## src/rtl/add_arbiter.sv

```systemverilog
// Round-robin sharing of one pipelined FP adder between two requesters, with
// row/source tagging of results and a level-sensitive flush/drain handshake.
module add_arbiter #(
   parameter int DATA_W  = 64,
   parameter int ROW_W   = 10,
   parameter int ADD_LAT = 4
) (
   input  logic              clk,
   input  logic              reset,
   input  logic              req0,
   input  logic [DATA_W-1:0] req0_a,
   input  logic [DATA_W-1:0] req0_b,
   input  logic [ROW_W-1:0]  req0_row,
   input  logic              req1,
   input  logic [DATA_W-1:0] req1_a,
   input  logic [DATA_W-1:0] req1_b,
   input  logic [ROW_W-1:0]  req1_row,
   output logic              gnt0,
   output logic              gnt1,
   output logic              add,
   output logic [DATA_W-1:0] add0,
   output logic [DATA_W-1:0] add1,
   output logic [ROW_W-1:0]  add_row,
   input  logic [DATA_W-1:0] sum,
   output logic              res_valid,
   output logic [DATA_W-1:0] res_value,
   output logic [ROW_W-1:0]  res_row,
   output logic              res_src,
   input  logic              flush,
   output logic              flush_done
);

   localparam int CNT_W = $clog2(ADD_LAT + 2) + 1;

   typedef enum logic [1:0] {RUN, DRAIN, DONE} state_t;

   state_t             state_q, state_d;
   logic               last_q, last_d;
   logic               add_q, add_d;
   logic [DATA_W-1:0]  add0_q, add0_d;
   logic [DATA_W-1:0]  add1_q, add1_d;
   logic [ROW_W-1:0]   add_row_q, add_row_d;
   logic               add_src_q, add_src_d;
   logic [ADD_LAT-1:0] tag_valid_q, tag_valid_d;
   logic [ADD_LAT-1:0] tag_src_q, tag_src_d;
   logic [ROW_W-1:0]   tag_row_q [ADD_LAT];
   logic [ROW_W-1:0]   tag_row_d [ADD_LAT];
   logic               res_valid_q, res_valid_d;
   logic [DATA_W-1:0]  res_value_q, res_value_d;
   logic [ROW_W-1:0]   res_row_q, res_row_d;
   logic               res_src_q, res_src_d;
   logic [CNT_W-1:0]   inflight_q, inflight_d;

   // Grants are masked during reset so nothing transfers while the block is held.
   always_comb begin
      gnt0 = 1'b0;
      gnt1 = 1'b0;
      if (reset && !flush && state_q == RUN) begin
         if (req0 && req1) begin
            gnt0 = last_q;
            gnt1 = !last_q;
         end else begin
            gnt0 = req0;
            gnt1 = req1;
         end
      end
   end

   always_comb begin
      last_d    = last_q;
      add_d     = gnt0 | gnt1;
      add0_d    = add0_q;
      add1_d    = add1_q;
      add_row_d = add_row_q;
      add_src_d = add_src_q;
      if (gnt0) begin
         last_d    = 1'b0;
         add0_d    = req0_a;
         add1_d    = req0_b;
         add_row_d = req0_row;
         add_src_d = 1'b0;
      end else if (gnt1) begin
         last_d    = 1'b1;
         add0_d    = req1_a;
         add1_d    = req1_b;
         add_row_d = req1_row;
         add_src_d = 1'b1;
      end
   end

   // Tag pipe tracks the adder so the tail lines up with the cycle sum is valid.
   always_comb begin
      tag_valid_d[0] = add_q;
      tag_src_d[0]   = add_src_q;
      tag_row_d[0]   = add_row_q;
      for (int i = 1; i < ADD_LAT; i++) begin
         tag_valid_d[i] = tag_valid_q[i-1];
         tag_src_d[i]   = tag_src_q[i-1];
         tag_row_d[i]   = tag_row_q[i-1];
      end
   end

   always_comb begin
      res_valid_d = tag_valid_q[ADD_LAT-1];
      res_value_d = res_value_q;
      res_row_d   = res_row_q;
      res_src_d   = res_src_q;
      if (tag_valid_q[ADD_LAT-1]) begin
         res_value_d = sum;
         res_row_d   = tag_row_q[ADD_LAT-1];
         res_src_d   = tag_src_q[ADD_LAT-1];
      end
   end

   always_comb begin
      inflight_d = inflight_q + CNT_W'(add_q) - CNT_W'(res_valid_q);
   end

   // Drain completes once the count after this cycle's retirement reaches zero.
   always_comb begin
      state_d = state_q;
      case (state_q)
         RUN:     if (flush) state_d = DRAIN;
         DRAIN:   if (inflight_d == '0 && !add_q) state_d = DONE;
         DONE:    if (!flush) state_d = RUN;
         default: state_d = RUN;
      endcase
   end

   always_ff @(posedge clk or negedge reset) begin
      if (!reset) begin
         state_q     <= RUN;
         last_q      <= 1'b1;
         add_q       <= 1'b0;
         add0_q      <= '0;
         add1_q      <= '0;
         add_row_q   <= '0;
         add_src_q   <= 1'b0;
         tag_valid_q <= '0;
         tag_src_q   <= '0;
         for (int i = 0; i < ADD_LAT; i++) tag_row_q[i] <= '0;
         res_valid_q <= 1'b0;
         res_value_q <= '0;
         res_row_q   <= '0;
         res_src_q   <= 1'b0;
         inflight_q  <= '0;
      end else begin
         state_q     <= state_d;
         last_q      <= last_d;
         add_q       <= add_d;
         add0_q      <= add0_d;
         add1_q      <= add1_d;
         add_row_q   <= add_row_d;
         add_src_q   <= add_src_d;
         tag_valid_q <= tag_valid_d;
         tag_src_q   <= tag_src_d;
         for (int i = 0; i < ADD_LAT; i++) tag_row_q[i] <= tag_row_d[i];
         res_valid_q <= res_valid_d;
         res_value_q <= res_value_d;
         res_row_q   <= res_row_d;
         res_src_q   <= res_src_d;
         inflight_q  <= inflight_d;
      end
   end

   assign add        = add_q;
   assign add0       = add0_q;
   assign add1       = add1_q;
   assign add_row    = add_row_q;
   assign res_valid  = res_valid_q;
   assign res_value  = res_value_q;
   assign res_row    = res_row_q;
   assign res_src    = res_src_q;
   assign flush_done = (state_q == DONE);

endmodule

```

## config.mk

```make
export PLATFORM = ihp-sg13g2
export DESIGN_NAME = add_arbiter
export DESIGN_NICKNAME = d
export VERILOG_FILES = /design/src/rtl/add_arbiter.sv
export SDC_FILE = /design/constraint.sdc
export NUM_CORES = 1
export LEC_CHECK = 0
export ABC_AREA = 1
export BUFFER_PORTS_ARGS = -buffer_cell sg13g2_buf_1
export CORE_MARGIN = 20
export CORE_UTILIZATION = 48
export CTS_BUF_LIST = sg13g2_buf_4 sg13g2_buf_8
export DETAILED_ROUTE_END_ITERATION = 8
export PLACE_DENSITY_LB_ADDON = 0.3
export SLEW_MARGIN = 10
export SYNTH_ARGS = -nofsm -noshare
export SYNTH_HDL_FRONTEND = slang
export SYNTH_SLANG_ARGS = --single-unit
```

## constraint.sdc

```tcl
create_clock -name clk -period 1.3 [get_ports clk]
set_clock_uncertainty 0.05 [all_clocks]
set_input_delay 0.065 -clock clk [delete_from_list [all_inputs] [get_ports clk]]
set_output_delay 0.065 -clock clk [all_outputs]
set_load 0.01 [all_outputs]
```

==> results.py, run 1 <==
metrics = {
    "timing": {
        "fin_ws_ps": -19.6,
        "drv_slew": 0,
        "setup_viol": 5,
        "worstMarginPinSlew_ps": 279,
        "hold_ws_ps": 12.5,
        "final.setup.tns_ps": -61.5,
        "drv_fanout": 0,
        "max_freq_mhz": 758,
        "rsz0062_at_grt": "yes",
        "hold_viol": 0,
        "relSlewSlack_pct": 88.9,
        "period_share_pct": 102,
        "period_minus_slack_ps": 1320,
    },
    "synthesis": {
        "yosysUniqueCellTypes": 23,
        "yosys_register_bits": 271,
        "synth_seq_area_share_pct": 68.5,
        "ys.flop_type": "dfrbpq_1",
        "syn_nets": 1225,
        "netlist_area_um2": 19400,
        "avgSynthCellArea_um2": 22.0,
        "netlist_instances": 880,
        "yosys_warnings": 1,
    },
    "grt": {
        "grt_pass1_wl_mm": 106,
        "grt_pass1_vias": 12000,
        "track_usage_pct": 16.5,
        "grt-ovfl-total": 0,
        "grt_start_max_net_pins": 9,
        "antenna_found_initial": 0,
    },
    "detailed_routing": {
        "routed_wl_mm": 82.1,
        "num_vias": 13100,
        "ant_nets": 0,
        "first_pass_iters": 5,
        "wl_per_cell_um": 42.4,
        "dr.first_iter.drc_count": 1569,
        "viasPerCell": 6.75,
        "drc_errors": 0,
    },
    "placed_design": {
        "port_buffers": 562,
        "place_congestion": 0.660,
        "dpl.hpwl_mm": 46.4,
    },
    "clock_network": {
        "htreeDepth": 3,
        "cts_tree": "built",
        "cts_sinks": 271,
        "cts-buffers-inserted": 43,
        "path_clk_slew_ps": 40,
        "root_buffer": "buf_8",
        "clock_latency_ps": 280,
        "clock_path_buffers": 3,
    },
    "floorplanning": {
        "io_pins": 563,
        "die_height_um": 241,
        "coreArea_um2": 39400,
        "die-area_um2": 58100,
        "die_w_um": 241,
        "initial_utilization_pct": 49.1,
        "taps": 0,
        "row_count": 52,
    },
    "worst_setup_path": {
        "cp_data_arrival_time_ps": 1400,
        "path_cells": "nor4_2, o21ai_1, buf_8, buf_4, buf_4, a22oi_1, o21ai_1",
        "max_stage_delay_ps": 200,
        "rrSetupSlack_ps": -20,
        "r2r_cells": 7,
        "cp.required_ps": 1380,
        "worst-path-max-fanout": 8,
        "critPathLaunch": "state_q[0]$_DFFE_PN0P_",
        "startpoint_type": "flop",
        "rr_startpoint": "state_q[0]$_DFFE_PN0P_",
        "slowest_stage": "nor4_2",
        "worst_r2r_endpoint": "add0[21]$_DFFE_PN0P_",
        "worstSetupPathType": "reg -> reg",
        "setup.worst_path.end_class": "flop",
    },
    "cells_and_area": {
        "layout_common_cells": "buf_1, dlygate4sd3_1, dfrbpq_1, inv_1, o21ai_1",
        "final_nets": 2276,
        "final_common_cell": "buf_1",
        "fin_util_pct": 79.9,
        "area_growth_pct": 62.5,
        "drive_gt1_share_pct": 7.02,
        "n_antenna_cell": 0,
    },
    "outcome": {
        "status": "finished, violations left",
        "violations": "negative setup slack",
    },
    "power_and_ir_drop": {
        "power.leakage_nw": 869,
        "powerDensity_nw_per_um2": 979,
        "ir_drop_v": 0.0352,
    },
    "worst_hold_path": {
        "hold_class": "in -> reg",
        "min_delay_path_depth": 3,
        "worstHoldStart": "req1_a[25]",
        "min_to": "add0[25]$_DFFE_PN0P_",
    },
    "flow_run": {
        "drv_cap": 0,
    },
}
per-stage QoR:
| step | instances | power [mW] | area [um^2] | worst slack [ps] |
|---|---|---|---|---|
| 6_report | 1936 | 30.8 | 31500 | -19.6 |
| 2_1_floorplan | 880 | 20.6 | 19400 | 221 |
| 3_5_place_dp | 1538 | 24.0 | 24300 | 0.541 |
| 3_3_place_gp | 1538 | 23.8 | 24300 | 36.2 |
| 5_1_grt | 1936 | 31.7 | 31500 | -129 |
| 4_1_cts | 1906 | 29.4 | 30700 | 3.62 |
power breakdown:
part           internal [mW]  total (mW)  switching, mW
Sequential              16.6        18.2           1.62
Combinational           3.33        7.66           4.32
Clock                   2.78        4.98           2.20
Total                   22.7        30.8           8.15
worst max-delay path by stage:
stage	to	cells past startpoint	slack [ps]
after floorplan	add0[0]$_DFFE_PN0P_	7	220
after global placement	add0[19]$_DFFE_PN0P_	9	40
after detailed placement	add0[19]$_DFFE_PN0P_	9	0.5
after CTS	gnt0	5	4
after global routing	add0[21]$_DFFE_PN0P_	7	-130
final	add0[21]$_DFFE_PN0P_	7	-20
cell usage after synthesis (2+ instances only):
master	n	area, um^2
a21oi_1	3	27.2
a22oi_1	137	1490
buf_1	30	218
buf_2	17	154
buf_4	3	43.5
buf_8	15	354
dfrbpq_1	271	13300
inv_1	147	800
mux2_1	75	1360
nand2_1	18	131
nand3_1	7	63.5
nor2_1	5	36.3
nor2b_1	2	18.1
o21ai_1	138	1250
xnor2_1	4	58.1
state kept, by name (all words and copies together), names as in the netlist, 2 cells and up:
| register | flops |
|---|---|
| state_q | 2 |
| tag_row_d | 30 |
| res_row | 10 |
| add_row | 10 |
| inflight_q | 4 |
| tag_row_q | 10 |
| add0 | 64 |
| tag_valid_q | 4 |
| add1 | 64 |
| tag_src_q | 4 |
| res_value | 64 |
critical path, delay by kind of cell (launching register included):
kind | cells | cell delay (ps)
compound gates | 3 | 390
simple gates | 1 | 200
buf+inv | 3 | 330
flops | 1 | 190
final cells by class:
| class | count | area (um^2) |
|---|---|---|
| inverters | 149 | 829 |
| multi-input cells | 395 | 4530 |
| clock buffers | 49 | 1160 |
| fillers | 1172 | 7940 |
| clock inverters | 1 | 5.44 |
| repair buffers | 1071 | 11700 |
| flip-flops and latches | 271 | 13300 |
per-layer routing:
layer,up-vias,share of wire (%),GRT usage (%),wire [um]
Metal3,1338,40,23.3,32800
Metal1,5347,-,-,-
Metal5,-,0.37,0.0951,307
Metal4,43,14,3.68,11500
Metal2,6334,46,41.4,37400
timing repair:
item / CTS / global route
gates resized for setup: 6 / 56
endpoints found under the setup margin: 2 / 88
pin swaps: 1 / 22
hold buffers: 318 / 18
setup buffers: 0 / 12
endpoints found under the hold margin: 204 / 18
cell families (layout without fill, tap and decap cells):
logic type,count (synthesis),count (layout),synth area share [%]
AO/OA/AOI/OAI,279,279,14.3
XOR/XNOR,5,5,0.375
buffers and inverters,214,1270,8.19
flip-flops,271,271,68.5
multiplexers,75,75,7.02
AND/OR/NAND/NOR,36,36,1.55
Power figures use the tool's default switching activity.
==> inputs of run 2 (changes only) <==
SETUP_SLACK_MARGIN = 0.1   (was unset)
==> run 2 against run 1 <==
  * The run still ends with negative setup slack unresolved
  * Register-to-register slack got worse by 70 ps
  * Cell area increased by 4.0%
  * Worst setup slack got worse by 70 ps
  * Sequential share of layout area decreased by 1.6 points
  * Via count increased by 3.1%
  * Count of clock-buffer cells in the layout unchanged
==> results.py, run 2 (synthesis gave the netlist of run 1 again) <==
metrics = {
    "cells_and_area": {
        "final_area_um2": 32700,
        "fin_util_pct": 83.0,
        "final_cells": 1962,
        "area_growth_pct": 69.0,
        "layout_common_cells": "buf_1, dlygate4sd3_1, dfrbpq_1, inv_1, o21ai_1",
        "final_nets": 2302,
        "drive_gt1_share_pct": 8.61,
        "n_antenna_cell": 0,
        "final_common_cell": "buf_1",
    },
    "timing": {
        "period_minus_slack_ps": 1390,
        "rsz0062_at_grt": "yes",
        "max_freq_mhz": 720,
        "period_share_pct": 107,
        "worstMarginPinSlew_ps": 278,
        "relSlewSlack_pct": 88.9,
        "hold_ws_ps": 9.36,
        "drv_fanout": 0,
        "drv_slew": 0,
        "fin_ws_ps": -89.5,
        "setup_viol": 18,
        "hold_viol": 0,
    },
    "detailed_routing": {
        "dr.first_iter.drc_count": 2003,
        "num_vias": 13500,
        "drc_errors": 0,
        "first_pass_iters": 5,
        "routed_wl_mm": 86.7,
        "ant_nets": 0,
        "viasPerCell": 6.86,
        "wl_per_cell_um": 44.2,
    },
    "outcome": {
        "status": "finished, violations left",
        "violations": "negative setup slack",
    },
    "worst_setup_path": {
        "startpoint_type": "flop",
        "max_stage_delay_ps": 190,
        "worst-path-max-fanout": 7,
        "path_cells": "nor4_2, buf_2, o21ai_1, buf_4, buf_16, buf_16, buf_1, a22oi_1, o21ai_1",
        "cp_data_arrival_time_ps": 1490,
        "timing.critical_path.buf_inv": 5,
        "setup.worst_path.end_class": "flop",
        "worstSetupPathType": "reg -> reg",
        "crit_family": "buffers and inverters",
        "slowest_stage": "dfrbpq_2",
        "cp.required_ps": 1400,
        "rrSetupSlack_ps": -90,
    },
    "placed_design": {
        "dpl-instance-area_um2": 24300,
        "dp_cells": 1538,
        "dpl.hpwl_mm": 46.4,
        "place_congestion": 0.660,
        "port_buffers": 562,
    },
    "floorplanning": {
        "initial_utilization_pct": 49.1,
        "die_height_um": 241,
        "row_count": 52,
        "die_w_um": 241,
        "die-area_um2": 58100,
        "coreArea_um2": 39400,
        "taps": 0,
        "io_pins": 563,
    },
    "power_and_ir_drop": {
        "ir_drop_v": 0.0166,
        "p_sw_share_pct": 27.1,
        "power.internal_mw": 22.9,
        "finalPower_mw": 31.5,
        "power.share.combinational_pct": 25.9,
        "switchingPower_mw": 8.53,
        "sequentialPowerShare_pct": 58.1,
        "powerDensity_nw_per_um2": 961,
        "clock_power_share_pct": 16.0,
        "power.leakage_nw": 834,
    },
    "clock_network": {
        "clock_latency_ps": 280,
        "htreeDepth": 3,
        "root_buffer": "buf_8",
        "cts-buffers-inserted": 43,
        "cts_tree": "built",
        "cts_sinks": 271,
        "path_clk_slew_ps": 40,
        "clock_path_buffers": 3,
    },
    "grt": {
        "grt_start_max_net_pins": 9,
        "grt_pass1_vias": 12400,
        "antenna_found_initial": 0,
        "grt-ovfl-total": 0,
        "grt_pass1_wl_mm": 110,
        "track_usage_pct": 17.1,
    },
    "worst_hold_path": {
        "hold_class": "in -> reg",
    },
    "flow_run": {
        "drv_cap": 0,
    },
}
-- run 2: changes by cell type in the layout (fill, tap and decap cells not counted), sizes merged --
cell	before	now
buf	784	810
-- run 2: final timing paths --
path | from | endpoint | cells past startpoint
worst max-delay path | state_q[0]$_DFFE_PN0P_ | add1[12]$_DFFE_PN0P_ | 9
worst min-delay path | req1_b[34] | add1[34]$_DFFE_PN0P_ | 3
worst max register to register | state_q[0]$_DFFE_PN0P_ | add1[12]$_DFFE_PN0P_ | 9
worst min register to register | tag_row_d[23]$_DFF_PN0_ | tag_row_d[13]$_DFF_PN0_ | 0
max in group asynchronous | reset | add0[37]$_DFFE_PN0P_ | 6
min in group asynchronous | reset | add1[46]$_DFFE_PN0P_ | 3
-- run 2: worst reg2reg max path, stage delays in order, from the launching register on --
cell,delay (ps)
dfrbpq_2,190
nor4_2,160
buf_2,120
o21ai_1,60
buf_4,130
buf_16,100
buf_16,70
buf_1,100
a22oi_1,140
o21ai_1,140
-- run 2: stage by stage --
stage | setup TNS (ps) | setup WS [ps]
final | -401 | -89.5
after global routing | -3250 | -131
after CTS | 0 | 40.5
after detailed placement | 0 | 0.541
after global placement | 0 | 36.2
after floorplan | 0 | 221
-- run 2: timing repair --
item                       in CTS  in global routing
resized for setup              38                115
pin swaps                      13                 50
hold endpoints to repair      204                 14
hold buffers                  322                 14
cloned                          0                  0
setup buffers                  16                 22
setup endpoints to repair      83                144
-- run 2: cell type report --
class | instances | area [um^2]
Multi-Input combinational cell | 395 | 4540
Inverter | 149 | 829
Clock buffer | 49 | 1160
Sequential cell | 271 | 13300
Fill cell | 1055 | 6690
Timing Repair Buffer | 1097 | 12900
Clock inverter | 1 | 5.44
-- run 2: power groups by stage --
stage	Clock [mW]	Combinational, mW	Sequential, mW
2_1_floorplan	0	2.37	18.2
3_3_place_gp	0	5.97	17.8
3_5_place_dp	0	6.11	17.9
4_1_cts	4.84	6.87	17.8
5_1_grt	5.27	8.55	18.5
6_report	5.03	8.15	18.3
-- run 2: layer usage --
| layer | share of wire (%) | wire length, um | vias up | track usage (%) |
|---|---|---|---|---|
| Metal1 | - | - | 5409 | - |
| Metal2 | 44 | 38500 | 6493 | 43.2 |
| Metal3 | 39 | 34000 | 1476 | 24.0 |
| Metal4 | 16 | 13700 | 88 | 3.82 |
| Metal5 | 0.56 | 484 | - | 0.125 |
==> inputs of run 3 (changes only) <==
CORE_ASPECT_RATIO = 0.8   (was unset)
==> run 3 against run 2 <==
  * Hold slack lost 4.7 ps
  * Critical endpoint is now add0[39]$_DFFE_PN0P_
  * Sequential share of layout area shrank 0.17 points
  * The flow still finishes with violations (negative setup slack)
  * Die area grew 0.18%
  * Clock power is essentially flat
  * Core utilization grew 1.3 points
  * Sequential power is essentially flat
  * Flip-flop and latch count is the same
==> results.py, run 3 (synthesis gave the netlist of run 1 again) <==
metrics = {
    "cells_and_area": {
        "final_nets": 2300,
        "n_antenna_cell": 0,
        "final_area_um2": 32900,
        "final_common_cell": "buf_1",
        "fin_util_pct": 84.4,
        "area_growth_pct": 69.7,
        "drive_gt1_share_pct": 9.34,
        "layout_common_cells": "buf_1, dlygate4sd3_1, dfrbpq_1, inv_1, o21ai_1",
    },
    "timing": {
        "drv_fanout": 0,
        "period_minus_slack_ps": 1400,
        "period_share_pct": 108,
        "hold_viol": 0,
        "worstMarginPinSlew_ps": 312,
        "drv_slew": 0,
        "setup_viol": 53,
        "relSlewSlack_pct": 87.5,
        "rsz0062_at_grt": "yes",
        "max_freq_mhz": 713,
        "fin_ws_ps": -102,
    },
    "floorplanning": {
        "taps": 0,
        "io_pins": 563,
        "row_count": 46,
        "die_height_um": 220,
        "die_w_um": 265,
        "coreArea_um2": 39000,
        "initial_utilization_pct": 49.7,
        "die-area_um2": 58200,
    },
    "worst_setup_path": {
        "timing.critical_path.buf_inv": 4,
        "crit_top_cell": "buf_16",
        "cp_num_cells": 8,
        "r2r_cells": 8,
        "startpoint_type": "flop",
        "crit_family": "buffers and inverters",
        "cp.required_ps": 1340,
        "setup.worst_path.end_class": "flop",
        "worst-path-max-fanout": 7,
        "cp_data_arrival_time_ps": 1440,
        "worstSetupPathType": "reg -> reg",
        "slowest_stage": "o21ai_1",
        "max_stage_delay_ps": 230,
        "path_cells": "nor4_2, buf_2, nand2_2, nor2_2, inv_4, buf_16, buf_16, o21ai_1",
    },
    "clock_network": {
        "htreeDepth": 3,
        "root_buffer": "buf_8",
        "cts_tree": "built",
        "cts-buffers-inserted": 43,
        "clock_path_buffers": 3,
        "clock_latency_ps": 280,
        "path_clk_slew_ps": 40,
        "cts_sinks": 271,
    },
    "detailed_routing": {
        "drc_errors": 0,
        "first_pass_iters": 5,
        "ant_nets": 0,
        "viasPerCell": 6.93,
        "dr.first_iter.drc_count": 1912,
        "wl_metal3_mm": 32.1,
        "num_vias": 13600,
        "wl_metal4_mm": 14.4,
        "routed_wl_mm": 86.8,
        "wl_per_cell_um": 44.3,
        "metal2Wirelength_mm": 39.9,
    },
    "grt": {
        "grt_pass1_wl_mm": 110,
        "track_usage_pct": 17.3,
        "grt_pass1_vias": 12500,
        "grt_start_max_net_pins": 9,
        "grt-ovfl-total": 0,
        "antenna_found_initial": 0,
    },
    "outcome": {
        "status": "finished, violations left",
        "violations": "negative setup slack",
    },
    "placed_design": {
        "port_buffers": 562,
        "place_congestion": 0.646,
        "dpl-instance-area_um2": 24100,
        "dpl.hpwl_mm": 45.8,
    },
    "worst_hold_path": {
        "min_delay_path_depth": 3,
        "hold_class": "in -> reg",
    },
    "flow_run": {
        "drv_cap": 0,
    },
    "power_and_ir_drop": {
        "ir_drop_v": 0.00892,
        "powerDensity_nw_per_um2": 958,
        "power.leakage_nw": 803,
        "finalPower_mw": 31.5,
    },
}
run 3: changes by cell type in the layout (fill, tap and decap cells not counted), sizes merged:
cell / change
dlygate4sd3: -2
run 3: layer usage:
layer   part of all wire, %  vias up  track usage [%]
Metal5                 0.36        -           0.0955
Metal4                   17       71             5.29
Metal1                    -     5416                -
Metal3                   37     1504             22.8
Metal2                   46     6598             43.6
run 3: through the flow:
stage	hold slack (ps)	TNS (ps)	worst slack [ps]	cells
2_1_floorplan	112	0	221	880
3_3_place_gp	134	0	15.8	1527
3_5_place_dp	134	-1960	-177	1528
4_1_cts	-46.8	0	11.9	1918
5_1_grt	-9.17	-8310	-161	1960
6_report	4.66	-1560	-102	1960
run 3: what timing repair did:
item	in CTS	in global routing
endpoints found under the setup margin	124	144
pin swaps	16	46
hold buffers	320	14
gates resized for setup	99	106
setup buffers	20	28
endpoints found under the hold margin	204	14
run 3: cell type report:
cell class	instances	area, um^2
timing repair buffer	1095	13100
multi-input combinational	395	4540
clock buffer	49	1160
clock inverter	1	5.44
inverter	149	824
fill	1015	6090
sequential	271	13300
run 3: final timing paths:
| path | endpoint | startpoint | slack [ps] |
|---|---|---|---|
| setup / recovery | add0[39]$_DFFE_PN0P_ | state_q[0]$_DFFE_PN0P_ | -100 |
| hold / removal | add_row[0]$_DFFE_PN0P_ | req1_row[0] | 5 |
| setup reg to reg | add0[39]$_DFFE_PN0P_ | state_q[0]$_DFFE_PN0P_ | -100 |
| hold reg to reg | tag_row_d[16]$_DFF_PN0_ | tag_row_d[26]$_DFF_PN0_ | 140 |
| max in group asynchronous | add0[7]$_DFFE_PN0P_ | reset | 210 |
| min in group asynchronous | tag_row_q[5]$_DFF_PN0_ | reset | 130 |
run 3: where the power goes:
| group | internal [mW] | switching [mW] | total [mW] |
|---|---|---|---|
| Sequential | 16.6 | 1.72 | 18.3 |
| Combinational | 3.65 | 4.51 | 8.16 |
| Clock | 2.78 | 2.27 | 5.05 |
run 3: worst reg2reg max path: stages, from the launching register on:
cell and delay [ps]:
dfrbpq_2 190, nor4_2 180, buf_2 130, nand2_2 50, nor2_2 90, inv_4 120
buf_16 110, buf_16 70, o21ai_1 230
